--- src/rtl/lightbike_pkg.sv ---
// Shared definitions for the lightbike trail-grid blocks.
//   GRID_SIZE / LOG_GRID_SIZE : grid edge in cells and bits per coordinate
//   ADDR_W                    : grid RAM address width, {y,x}
//   sched_state_t             : one-hot scheduler state encoding
//   rd_tag_t                  : owner of an in-flight RAM read
package lightbike_pkg;

   localparam int GRID_SIZE     = 32;
   localparam int LOG_GRID_SIZE = 5;
   localparam int ADDR_W        = 2 * LOG_GRID_SIZE;

   typedef enum logic [6:0] {
      ST_IDLE  = 7'b000_0001,
      ST_CLEAR = 7'b000_0010,
      ST_RD_P1 = 7'b000_0100,
      ST_RD_P2 = 7'b000_1000,
      ST_WR_P1 = 7'b001_0000,
      ST_WR_P2 = 7'b010_0000,
      ST_FIN   = 7'b100_0000
   } sched_state_t;

   typedef enum logic [1:0] {
      TAG_NONE = 2'd0,
      TAG_VGA  = 2'd1,
      TAG_P1   = 2'd2,
      TAG_P2   = 2'd3
   } rd_tag_t;

endpackage

--- src/rtl/grid_access_scheduler.sv ---
// Owns the single-port trail-grid RAM and shares it between the VGA renderer
// (reads, strict priority) and the game engine (clear, head reads, marks).
// A tick is sequenced atomically: read p1 cell, read p2 cell, mark both, done.
// Ports:
//   clk, reset                 : clock, synchronous active-high reset
//   vga_req/vga_x/vga_y        : renderer read request (granted every cycle)
//   vga_valid/vga_data         : read response, one cycle after vga_req
//   clear_req, tick            : start a grid clear / a movement tick
//   p1_x/p1_y/p2_x/p2_y        : new head positions, sampled on tick
//   busy, done                 : operation in progress / one-cycle completion
//   p1_hit, p2_hit, head_on    : collision results, valid with done, held
//   mem_addr/mem_we/mem_wdata  : grid RAM command ({y,x} address)
//   mem_rdata                  : grid RAM read data, one-cycle latency
module grid_access_scheduler #(
   parameter int GRID_SIZE     = lightbike_pkg::GRID_SIZE,
   parameter int LOG_GRID_SIZE = lightbike_pkg::LOG_GRID_SIZE
) (
   input  logic                       clk,
   input  logic                       reset,
   input  logic                       vga_req,
   input  logic [LOG_GRID_SIZE-1:0]   vga_x,
   input  logic [LOG_GRID_SIZE-1:0]   vga_y,
   output logic                       vga_valid,
   output logic                       vga_data,
   input  logic                       clear_req,
   input  logic                       tick,
   input  logic [LOG_GRID_SIZE-1:0]   p1_x,
   input  logic [LOG_GRID_SIZE-1:0]   p1_y,
   input  logic [LOG_GRID_SIZE-1:0]   p2_x,
   input  logic [LOG_GRID_SIZE-1:0]   p2_y,
   output logic                       busy,
   output logic                       done,
   output logic                       p1_hit,
   output logic                       p2_hit,
   output logic                       head_on,
   output logic [2*LOG_GRID_SIZE-1:0] mem_addr,
   output logic                       mem_we,
   output logic                       mem_wdata,
   input  logic                       mem_rdata
);
   import lightbike_pkg::*;

   localparam int AW = 2 * LOG_GRID_SIZE;
   localparam logic [LOG_GRID_SIZE-1:0] EDGE_MAX = LOG_GRID_SIZE'(GRID_SIZE - 1);
   localparam logic [AW-1:0]            LAST_ADDR = AW'(GRID_SIZE * GRID_SIZE - 1);

   sched_state_t state, state_nxt;
   rd_tag_t      rd_tag, tag_nxt;

   logic [AW-1:0]            clr_cnt;
   logic [AW-1:0]            p1_addr, p2_addr;
   logic [LOG_GRID_SIZE-1:0] clr_x, clr_y;
   logic                     clr_border;
   logic                     game_grant;

   assign clr_x      = clr_cnt[LOG_GRID_SIZE-1:0];
   assign clr_y      = clr_cnt[AW-1:LOG_GRID_SIZE];
   assign clr_border = (clr_x == '0) || (clr_x == EDGE_MAX) ||
                       (clr_y == '0) || (clr_y == EDGE_MAX);
   assign game_grant = !vga_req;

   // Responses are steered by who issued the read, so a VGA read that lands
   // right after the last game read cannot steal or lose the game's data.
   assign vga_valid = (rd_tag == TAG_VGA);
   assign vga_data  = vga_valid & mem_rdata;

   always_comb begin
      state_nxt = state;
      tag_nxt   = TAG_NONE;
      mem_addr  = '0;
      mem_we    = 1'b0;
      mem_wdata = 1'b0;
      busy      = 1'b0;
      done      = 1'b0;

      if (vga_req) begin
         mem_addr = {vga_y, vga_x};
         tag_nxt  = TAG_VGA;
      end

      // RAM-touching states stall whole while VGA owns the port;
      // IDLE and FIN never touch the RAM so they never stall.
      unique case (state)
         ST_IDLE: begin
            if (clear_req)  state_nxt = ST_CLEAR;
            else if (tick)  state_nxt = ST_RD_P1;
         end
         ST_CLEAR: begin
            busy = 1'b1;
            if (game_grant) begin
               mem_addr  = clr_cnt;
               mem_we    = 1'b1;
               mem_wdata = clr_border;
               if (clr_cnt == LAST_ADDR) state_nxt = ST_FIN;
            end
         end
         ST_RD_P1: begin
            busy = 1'b1;
            if (game_grant) begin
               mem_addr  = p1_addr;
               tag_nxt   = TAG_P1;
               state_nxt = ST_RD_P2;
            end
         end
         ST_RD_P2: begin
            busy = 1'b1;
            if (game_grant) begin
               mem_addr  = p2_addr;
               tag_nxt   = TAG_P2;
               state_nxt = ST_WR_P1;
            end
         end
         ST_WR_P1: begin
            busy = 1'b1;
            if (game_grant) begin
               mem_addr  = p1_addr;
               mem_we    = 1'b1;
               mem_wdata = 1'b1;
               state_nxt = ST_WR_P2;
            end
         end
         ST_WR_P2: begin
            busy = 1'b1;
            if (game_grant) begin
               mem_addr  = p2_addr;
               mem_we    = 1'b1;
               mem_wdata = 1'b1;
               state_nxt = ST_FIN;
            end
         end
         ST_FIN: begin
            done      = 1'b1;
            state_nxt = ST_IDLE;
         end
         default: state_nxt = ST_IDLE;
      endcase

      // An abort must not leave a half-issued write behind.
      if (reset) begin
         mem_we    = 1'b0;
         mem_wdata = 1'b0;
      end
   end

   always_ff @(posedge clk) begin
      if (reset) begin
         state   <= ST_IDLE;
         rd_tag  <= TAG_NONE;
         clr_cnt <= '0;
         p1_addr <= '0;
         p2_addr <= '0;
         p1_hit  <= 1'b0;
         p2_hit  <= 1'b0;
         head_on <= 1'b0;
      end else begin
         state  <= state_nxt;
         rd_tag <= tag_nxt;

         if (state == ST_IDLE) begin
            if (clear_req) begin
               clr_cnt <= '0;
               p1_hit  <= 1'b0;
               p2_hit  <= 1'b0;
               head_on <= 1'b0;
            end else if (tick) begin
               p1_addr <= {p1_y, p1_x};
               p2_addr <= {p2_y, p2_x};
               head_on <= ({p1_y, p1_x} == {p2_y, p2_x});
               p1_hit  <= 1'b0;
               p2_hit  <= 1'b0;
            end
         end

         if (state == ST_CLEAR && game_grant) clr_cnt <= clr_cnt + 1'b1;

         // A head-on is a collision for both riders regardless of the cell.
         if (rd_tag == TAG_P1) p1_hit <= mem_rdata | head_on;
         if (rd_tag == TAG_P2) p2_hit <= mem_rdata | head_on;
      end
   end

endmodule

--- config.mk ---
export PLATFORM = asap7
export DESIGN_NAME = grid_access_scheduler
export DESIGN_NICKNAME = d
export VERILOG_FILES = /design/src/rtl/lightbike_pkg.sv /design/src/rtl/grid_access_scheduler.sv
export SDC_FILE = /design/constraint.sdc
export NUM_CORES = 1
export LEC_CHECK = 0
export ABC_CLOCK_PERIOD_IN_PS = 370
export BUFFER_PORTS_ARGS = -buffer_cell BUFx4_ASAP7_75t_R
export CAP_MARGIN = 0
export CELL_PAD_IN_SITES_DETAIL_PLACEMENT = 1
export CELL_PAD_IN_SITES_GLOBAL_PLACEMENT = 1
export CORE_MARGIN = 1
export CORE_UTILIZATION = 43
export CORNER = TC
export DETAILED_ROUTE_END_ITERATION = 10
export PLACE_DENSITY_LB_ADDON = 0.1
export SYNTH_ARGS = -nofsm -noshare
export SYNTH_HDL_FRONTEND = slang
export SYNTH_SLANG_ARGS = --single-unit
--- constraint.sdc ---
# times in ps, capacitances in fF
create_clock -name clk -period 370 [get_ports clk]
set_input_delay 74 -clock clk [delete_from_list [all_inputs] [get_ports clk]]
set_output_delay 74 -clock clk [all_outputs]
set_load 5 [all_outputs]
==> reports/results.tsv, run 1 <==
metric	value	unit
cap_violations	0	
endpoint_kind	output port	
ant_nets	0	
wl_m3	484	µm
worstReg2RegEnd	clr_cnt[8]$_SDFFE_PP0P_	
cts_buffer_depth	2	
tns	-229	ps
grt_pass1_vias	3095	
m4WireLength	89	µm
yosys-top-cells-area	DFFHQNx1, OA211x2, INVx1	
synthFlopType	DFFHQNx1	
wl_per_cell	2.18	µm
peakVddDrop	3400	µV
area_growth	30.9	%
clk_latency	58	ps
synth_cell_type_count	31	
worstHoldPathType	in -> reg	
syn_inst	311	
n_antenna_cell	0	
drive_gt1_share	45.5	%
crit_fanout	5	
first_pass_iters	3	
endpoint	mem_addr[4]	
drt-m2-wl	396	µm
synth_compound_area_share	29.6	%
grt_max_degree	29	
async_flop_share	0	%
gp_congestion	0.533	
syn-num-nets	347	
synth_top_area_share	32.8	%
synth.avg_cell_area	0.120	µm²
die_x	11.3	µm
yosys.area.top_type	DFFHQNx1	
cts-root-buf	BUFx2	
powerDensity	8690	mW/mm²
top_layer	M5	
max_stage_delay	75	ps
crit_path_start_kind	flop	
post-route-period-util	107	%
synth_xor_xnor_area_share	3.44	%
cts.sinks	42	
rr_worst_depth	9	
r2r_start	state[5]$_SDFFE_PP0P_	
path_clk_slew	46	ps
drc	0	
setup_violations	12	
slew_headroom	59.2	%
fillers	630	
power	0.000425	W
ff2ff_setup_slack	17	ps
dieArea	128	µm²
worstPathCellList	AND5x2 > AND3x4 > AO21x2 > AO222x2 > AO21x1 > BUFx6f	
arrival	323	ps
syn-cell-area	37.3	µm²
violations	negative setup slack	
dpl.hpwl	672	µm
finalWorstSetupSlack	-27.0	ps
yosys.area_share.adder	0	%
ys_seq_area_share	32.8	%
ys_ff_latch	42	
grt_pass1_wl	1.55	mm
final_max_slew_viol_count	0	
viasPerCell	6.95	
grtUsageTotal	9.67	%
pin_count	55	
status	finished with violations	
drt_iter0_drc	117	
htree_levels	2	
criticalPathCategory	reg -> out	
synth_comb_area_leader	compound AO/OA/AOI/OAI gates	
drt_wl_total	990	µm
crit_path_top_delay_cell	DFFHQNx1	
synth-warning-count	1	
nets	422	
clock.fmax	2520	MHz
cts_made_buffers	5	
start_util	43.8	%
synth-simple-area-share	23.3	%
power.leakage	49.2	nW
overflow	0	
rows	34	
worst_slew_pin_slew	130	ps
core_area	85.3	µm²
crit_required	296	ps
cts_tree	built	
fin_util	57.3	%
fp.dieH	11.3	µm
fin_crit	397	ps
portBuffers	54	
finClkSkew	6.99	ps
vias	3161	
rsz0062_at_grt	true	
hold_viol	0	
critPathLaunch	state[5]$_SDFFE_PP0P_	
critical path: cells and delay by family, from the launching register on:
| kind | cells | cell delay (ps) |
|---|---|---|
| buf+inv | 1 | 21 |
| compound gates | 3 | 99 |
| simple gates | 2 | 68 |
| flops | 1 | 75 |
kinds of logic after synthesis:
group | Yosys count
compound gates | 97
xor+xnor | 8
buf+inv | 71
flops | 42
simple gates | 93
power by group:
| part | internal, W | switching (W) | total, W | leakage, nW |
|---|---|---|---|---|
| clock network | 0.0000567 | 0.0000484 | 0.000105 | 1.50 |
| logic | 0.0000761 | 0.0000761 | 0.000152 | 38.4 |
| registers | 0.000156 | 0.0000108 | 0.000167 | 9.36 |
stage by stage:
| step | hold WS (ps) | worst slack [ps] | cells | instance area (µm²) |
|---|---|---|---|---|
| floorplan | 63.8 | 41.9 | 311 | 37.3 |
| global placement | 65.8 | 10.2 | 427 | 44.3 |
| detailed placement | 67.3 | 7.81 | 427 | 44.3 |
| CTS | 36.6 | -25.7 | 451 | 48.4 |
| global route | 35.7 | -34.6 | 455 | 48.8 |
| finish | 36.8 | -27.0 | 455 | 48.8 |
cell type report:
cell class / instances / area, µm² / area share, %
Sequential cell: 42 / 12.3 / 25.1
Inverter: 51 / 2.26 / 4.63
Clock buffer: 8 / 1.12 / 2.30
Tap cell: 68 / 1.98 / 4.06
Timing Repair Buffer: 85 / 9.00 / 18.4
Multi-Input combinational cell: 201 / 22.2 / 45.5
cells in the final DEF (no fill, tap or decap), types with 2 or more instances in the layout:
cell	n
INVx1	49
DFFHQNx1	41
BUFx4	41
BUFx3	27
OA211x2	26
NAND2x1	22
AO21x1	19
OA21x2	17
BUFx6f	16
NOR2x1	13
OR3x1	11
AO221x1	11
AOI21x1	10
XOR2x2	8
AND3x1	7
OR4x1	7
AND2x2	6
OR2x2	6
BUFx2	5
AND4x1	4
AND3x4	4
AND4x2	4
AO21x2	4
OR5x1	4
OAI21x1	3
INVx2	2
OR2x6	2
AND5x1	2
NAND3x1	2
OAI22x1	2
AOI211x1	2
BUFx4f	2
cells in the mapped netlist (2+ instances only):
cell type and instances:
OR2x2 7, AO21x1 20, AOI21x1 10, DFFHQNx1 42, AND3x1 11, NOR2x1 13
BUFx3 8, INVx1 51, BUFx6f 3, AO221x1 11, AO21x2 2, OA211x2 26
NAND2x1 22, AOI211x1 2, OR5x1 4, BUFx2 9, AND5x1 3, NAND3x1 2
AND4x1 6, XOR2x2 8, OAI21x1 3, OR4x1 7, OAI22x1 2, OA21x2 17
AND2x2 6, OR3x1 11
metal layers:
metal  track usage (%)  vias to the layer above
M3                19.7                      162
M5                1.67                        0
M6                   0                        0
M2                22.5                     1723
M4                3.05                       30
M7                   0                        -
M1                   -                     1246
timing repair:
item	CTS	global route
pin swaps	11	5
setup buffers	13	4
endpoints found under the setup margin	13	13
resized for setup	42	5
hold buffers	0	0
endpoints found under the hold margin	0	0
cloned	3	0
worst min path at each step:
stage | startpoint | to | slack, ps | cells after the start
floorplan | p2_hit$_SDFFE_PP0P_ | p2_hit$_SDFFE_PP0P_ | 64 | 2
global placement | p2_hit$_SDFFE_PP0P_ | p2_hit$_SDFFE_PP0P_ | 66 | 2
detailed placement | p2_hit$_SDFFE_PP0P_ | p2_hit$_SDFFE_PP0P_ | 67 | 2
CTS | reset | clr_cnt[9]$_SDFFE_PP0P_ | 37 | 2
global route | reset | clr_cnt[9]$_SDFFE_PP0P_ | 36 | 2
finish | reset | clr_cnt[7]$_SDFFE_PP0P_ | 37 | 2
sequential cells by signal (all words and copies together), names as in the netlist:
register and flops:
rd_tag 2, p2_addr 10, p1_addr 10, clr_cnt 10
p1_hit 1, p2_hit 1, state 7, head_on 1
Note: power is estimated with default switching activity, not from simulation.
==> run 2, diff against run 1 <==
--- a/config.mk
+++ b/config.mk
@@ -15,6 +15,7 @@
 export CORNER = TC
 export DETAILED_ROUTE_END_ITERATION = 10
 export PLACE_DENSITY_LB_ADDON = 0.1
+export SETUP_SLACK_MARGIN = 10.0
 export SYNTH_ARGS = -nofsm -noshare
 export SYNTH_HDL_FRONTEND = slang
 export SYNTH_SLANG_ARGS = --single-unit
==> run 2 against run 1 <==
  * The run still ends with negative setup slack unresolved
  * First-iteration DRC count is 5.1% lower
  * Largest cell class unchanged
  * Cell area is 0.21% higher
  * Highest routed layer unchanged
  * Final cell count is 0.22% higher
==> reports/results.tsv, run 2 (same netlist as run 1, synthesis figures left out) <==
metric	value	unit
status	finished with violations	
violations	negative setup slack	
criticalPathCategory	reg -> out	
max_stage_delay	75	ps
n_antenna_cell	0	
htree_levels	2	
worstHoldPathType	in -> reg	
post-route-period-util	108	%
grt_pass1_wl	1.54	mm
core_area	85.3	µm²
portBuffers	54	
drt_wl_total	984	µm
overflow	0	
power	0.000425	W
critPathTopFamily	compound AO/OA/AOI/OAI gates	
nets	423	
powerDensity	8680	mW/mm²
start_util	43.8	%
cts.sinks	42	
pwr-share-comb	35.9	%
switchingPower	0.000136	W
fp.dieH	11.3	µm
crit_fanout	5	
cts_buffer_depth	2	
drt_iter0_drc	111	
worstPathCellList	AND5x2 > AND3x4 > AO21x2 > AO222x2 > AO21x1 > BUFx6f	
pre_cts_slack	7.81	ps
cap_violations	0	
reg.largest.list	clr_cnt x10, p1_addr x10, p2_addr x10	
drive_gt1_share	45.9	%
first_pass_iters	4	
crit_required	296	ps
cts_tree	built	
p_int	0.000289	W
final_cell_mix	INVx1, DFFHQNx1, BUFx4	
cts_hold_buf	0	
drc	0	
viasPerCell	6.87	
final_max_slew_viol_count	0	
multiInputGateArea	22.2	µm²
fin_crit	399	ps
ff2ff_setup_slack	18	ps
grtUsageTotal	9.62	%
cts_made_buffers	5	
peakVddDrop	3380	µV
dieArea	128	µm²
clk_latency	58	ps
grt_max_degree	29	
arrival	325	ps
crit_path_start_kind	flop	
crit_path_top_delay_cell	DFFHQNx1	
rows	34	
endpoint_kind	output port	
setup_violations	12	
final_common_cell	INVx1	
die_x	11.3	µm
finClkSkew	7.35	ps
finalWorstSetupSlack	-29.0	ps
cp_num_buf_inv	1	
power.leakage	49.5	nW
rsz0062_at_grt	true	
ant_nets	0	
regArea	12.3	µm²
switching_share	31.9	%
grt_pass1_vias	3100	
dpl.hpwl	672	µm
tns	-260	ps
hold_viol	0	
vias	3134	
fillers	631	
gp_congestion	0.533	
clock.fmax	2510	MHz
seqPwrFrac	39.4	%
area_growth	31.1	%
slew_headroom	59.0	%
clkPwrFrac	24.8	%
path_clk_slew	46	ps
cts-root-buf	BUFx2	
fin_util	57.4	%
wl_per_cell	2.16	µm
pin_count	55	
worst_slew_pin_slew	131	ps
[run 2: changes by cell type in the layout (fill, tap and decap cells not counted)]
cell   change
BUFx3      +1
OR5x2      +1
OR5x1      -1
[run 2: timing repair]
item                                    CTS  global route
gates cloned                              3             0
endpoints found under the setup margin   13            13
resized for setup                        45             3
setup buffers                            15             3
pin swaps                                11             5
[run 2: layout make-up]
cell class | count | share of cell area, %
multi-input combinational | 201 | 45.4
sequential | 42 | 25.1
timing repair buffer | 86 | 18.6
inverter | 51 | 4.62
tap | 68 | 4.05
clock buffer | 8 | 2.29
[run 2: power groups by stage]
| stage | Sequential (W) | Clock [W] | Combinational [W] |
|---|---|---|---|
| global route | 0.000168 | 0.000110 | 0.000158 |
| floorplan | 0.000173 | 0 | 0.000101 |
| CTS | 0.000167 | 0.000105 | 0.000149 |
| global placement | 0.000175 | 0 | 0.000129 |
| detailed placement | 0.000175 | 0 | 0.000129 |
| finish | 0.000167 | 0.000105 | 0.000152 |
[run 2: layer usage]
layer | vias up | GRT usage (%) | wire (µm)
M1 | 1248 | - | -
M2 | 1701 | 22.8 | 400
M3 | 158 | 19.3 | 473
M4 | 27 | 3.05 | 89
M5 | 0 | 1.67 | 21
M6 | 0 | 0 | 0
M7 | - | 0 | 0
[run 2: final timing paths]
check	end	cells past startpoint	start
max reg2reg	clr_cnt[8]$_SDFFE_PP0P_	9	state[5]$_SDFFE_PP0P_
min	clr_cnt[7]$_SDFFE_PP0P_	2	reset
min reg2reg	p2_hit$_SDFFE_PP0P_	2	p2_hit$_SDFFE_PP0P_
max	mem_addr[4]	6	state[5]$_SDFFE_PP0P_
[run 2: per-stage QoR]
stage | area, µm² | cells | hold WS, ps
finish | 48.9 | 456 | 36.4
global route | 48.9 | 456 | 35.7
CTS | 48.6 | 453 | 36.6
detailed placement | 44.3 | 427 | 67.3
global placement | 44.3 | 427 | 65.8
floorplan | 37.3 | 311 | 63.8
==> run 3, diff against run 2 <==
--- a/config.mk
+++ b/config.mk
@@ -5,13 +5,13 @@
 export SDC_FILE = /design/constraint.sdc
 export NUM_CORES = 1
 export LEC_CHECK = 0
-export ABC_CLOCK_PERIOD_IN_PS = 370
+export ABC_CLOCK_PERIOD_IN_PS = 510
 export BUFFER_PORTS_ARGS = -buffer_cell BUFx4_ASAP7_75t_R
 export CAP_MARGIN = 0
 export CELL_PAD_IN_SITES_DETAIL_PLACEMENT = 1
 export CELL_PAD_IN_SITES_GLOBAL_PLACEMENT = 1
 export CORE_MARGIN = 1
-export CORE_UTILIZATION = 43
+export CORE_UTILIZATION = 47
 export CORNER = TC
 export DETAILED_ROUTE_END_ITERATION = 10
 export PLACE_DENSITY_LB_ADDON = 0.1
==> constraint.sdc (replaced) <==
# times in ps, capacitances in fF
create_clock -name clk -period 510 [get_ports clk]
set_input_delay 102 -clock clk [delete_from_list [all_inputs] [get_ports clk]]
set_output_delay 102 -clock clk [all_outputs]
set_load 5 [all_outputs]
==> run 3 against run 2 <==
  * The flow now finishes without violations
  * Clock-buffer cell count is 1 lower
  * Sequential cell count stayed put
  * Routed wire length is 14% lower
  * Utilization hardly changed
  * Register-to-register slack better by 150 ps
  * Hold slack better by 30 ps
  * Via count is 7.5% lower
  * Sequential power is 26% lower
  * Critical path depth stayed put
==> reports/results.tsv, run 3 (same netlist as run 1, synthesis figures left out) <==
metric	value	unit
grt_max_degree	42	
crit_required	408	ps
wl_m3	416	µm
postCtsSetupBuffers	0	
fp.dieH	10.9	µm
pwr-share-comb	31.3	%
overflow	0	
clkPwrFrac	23.9	%
wl_per_cell	2.03	µm
clock.fmax	2090	MHz
clk_latency	57	ps
first_pass_iters	4	
reg.largest.list	clr_cnt x10, p1_addr x10, p2_addr x10	
drive_gt1_share	37.3	%
fin_crit	479	ps
rows	32	
final_common_cell	BUFx4	
cts.sinks	42	
gp_congestion	0.556	
drc	0	
cts_buffer_depth	2	
area_growth	17.7	%
fillers	591	
m4WireLength	67	µm
cts_hold_buf	0	
worstHoldPathType	reg -> reg	
switchingPower	0.0000890	W
path_clk_slew	42	ps
final_max_slew_viol_count	0	
slew_headroom	51.6	%
rsz0062_at_grt	false	
die_x	10.9	µm
htree_levels	2	
multiInputGateArea	21.0	µm²
n_antenna_cell	0	
cap_violations	0	
worst_slew_pin_slew	155	ps
max_stage_delay	83	ps
pre_cts_slack	103	ps
nets	389	
drt_wl_total	849	µm
seqPwrFrac	44.8	%
pin_count	55	
finalWorstSetupSlack	30.9	ps
portBuffers	54	
peakVddDrop	1530	µV
dieArea	119	µm²
drt_iter0_drc	86	
crit_fanout	10	
final_cell_mix	BUFx4, INVx1, DFFHQNx1	
fin_area	43.9	µm²
grtUsageTotal	8.87	%
dpl.hpwl	638	µm
cp_num_buf_inv	1	
switching_share	32.3	%
placed_area	43.0	µm²
drt-m2-wl	337	µm
tns	0	ps
vias	2900	
viasPerCell	6.94	
hold_viol	0	
core_area	76.5	µm²
post-route-period-util	93.9	%
worstPathCellList	AND5x1 > AND3x1 > AO21x1 > AO221x1 > OA21x2 > BUFx4	
arrival	377	ps
cts_tree	built	
finClkSkew	5.46	ps
ant_nets	0	
ctsResizeCount	0	
crit_path_top_delay_cell	DFFHQNx1	
crit_path_start_kind	flop	
criticalPathCategory	reg -> out	
cts_made_buffers	5	
p_int	0.000187	W
powerDensity	6280	mW/mm²
grt_pass1_vias	2886	
setup_violations	0	
start_util	48.8	%
regArea	12.2	µm²
power.leakage	39.6	nW
cts-root-buf	BUFx2	
endpoint_kind	output port	
grt_pass1_wl	1.39	mm
critPathTopFamily	compound AO/OA/AOI/OAI gates	
status	finished, final reports clean	
## run 3: cell types whose count changed in the layout (fill, tap and decap cells not counted), moves of 3 or more
cell	delta
BUFx3	-27
AND3x1	+4
AND3x4	-4
BUFx6f	-16
AND4x2	-3
BUFx4	+13
## run 3: through the flow
stage / utilization (%) / hold slack (ps) / cells / total power, W
2_1_floorplan: - / 63.8 / 311 / 0.000199
3_3_place_gp: 56.2 / 65.8 / 410 / 0.000213
3_5_place_dp: 56.2 / 67.1 / 410 / 0.000214
4_1_cts: 57.4 / 66.2 / 418 / 0.000277
5_1_grt: 57.4 / 70.2 / 418 / 0.000285
6_report: 57.4 / 66.4 / 418 / 0.000276
## run 3: metal layers
| layer | global-route usage (%) | part of all wire, % | up-vias |
|---|---|---|---|
| M1 | - | - | 1174 |
| M2 | 19.4 | 40 | 1558 |
| M3 | 18.3 | 49 | 138 |
| M4 | 2.74 | 7.9 | 30 |
| M5 | 2.53 | 3.3 | 0 |
| M6 | 0 | 0 | 0 |
| M7 | 0 | 0 | - |
## run 3: worst min-delay path, stage by stage, from the launching register on
cell and delay (ps):
DFFHQNx1 58, OR3x1 19, AOI21x1 10
## run 3: final cells by class
| type | instances | share of cell area [%] |
|---|---|---|
| multi-input cells | 198 | 47.9 |
| flip-flops and latches | 42 | 27.9 |
| repair buffers | 55 | 12.7 |
| inverters | 51 | 5.08 |
| well taps | 64 | 4.25 |
| clock buffers | 7 | 1.99 |
| clock inverters | 1 | 0.166 |
## run 3: worst paths after layout
kind | startpoint | endpoint | slack [ps] | cells after the start
worst max-delay path | state[5]$_SDFFE_PP0P_ | mem_addr[3] | 31 | 6
worst min-delay path | p2_hit$_SDFFE_PP0P_ | p2_hit$_SDFFE_PP0P_ | 66 | 2
worst max register to register | state[3]$_SDFFE_PP0P_ | head_on$_SDFFE_PP0P_ | 171 | 6
worst min register to register | p2_hit$_SDFFE_PP0P_ | p2_hit$_SDFFE_PP0P_ | 66 | 2
## run 3: power groups by stage
stage / Clock, W / Sequential, W / Combinational [W]
global placement: 0 / 0.000128 / 0.0000851
CTS: 0.0000672 / 0.000124 / 0.0000862
detailed placement: 0 / 0.000128 / 0.0000859
global route: 0.0000700 / 0.000124 / 0.0000905
floorplan: 0 / 0.000125 / 0.0000736
finish: 0.0000659 / 0.000124 / 0.0000863
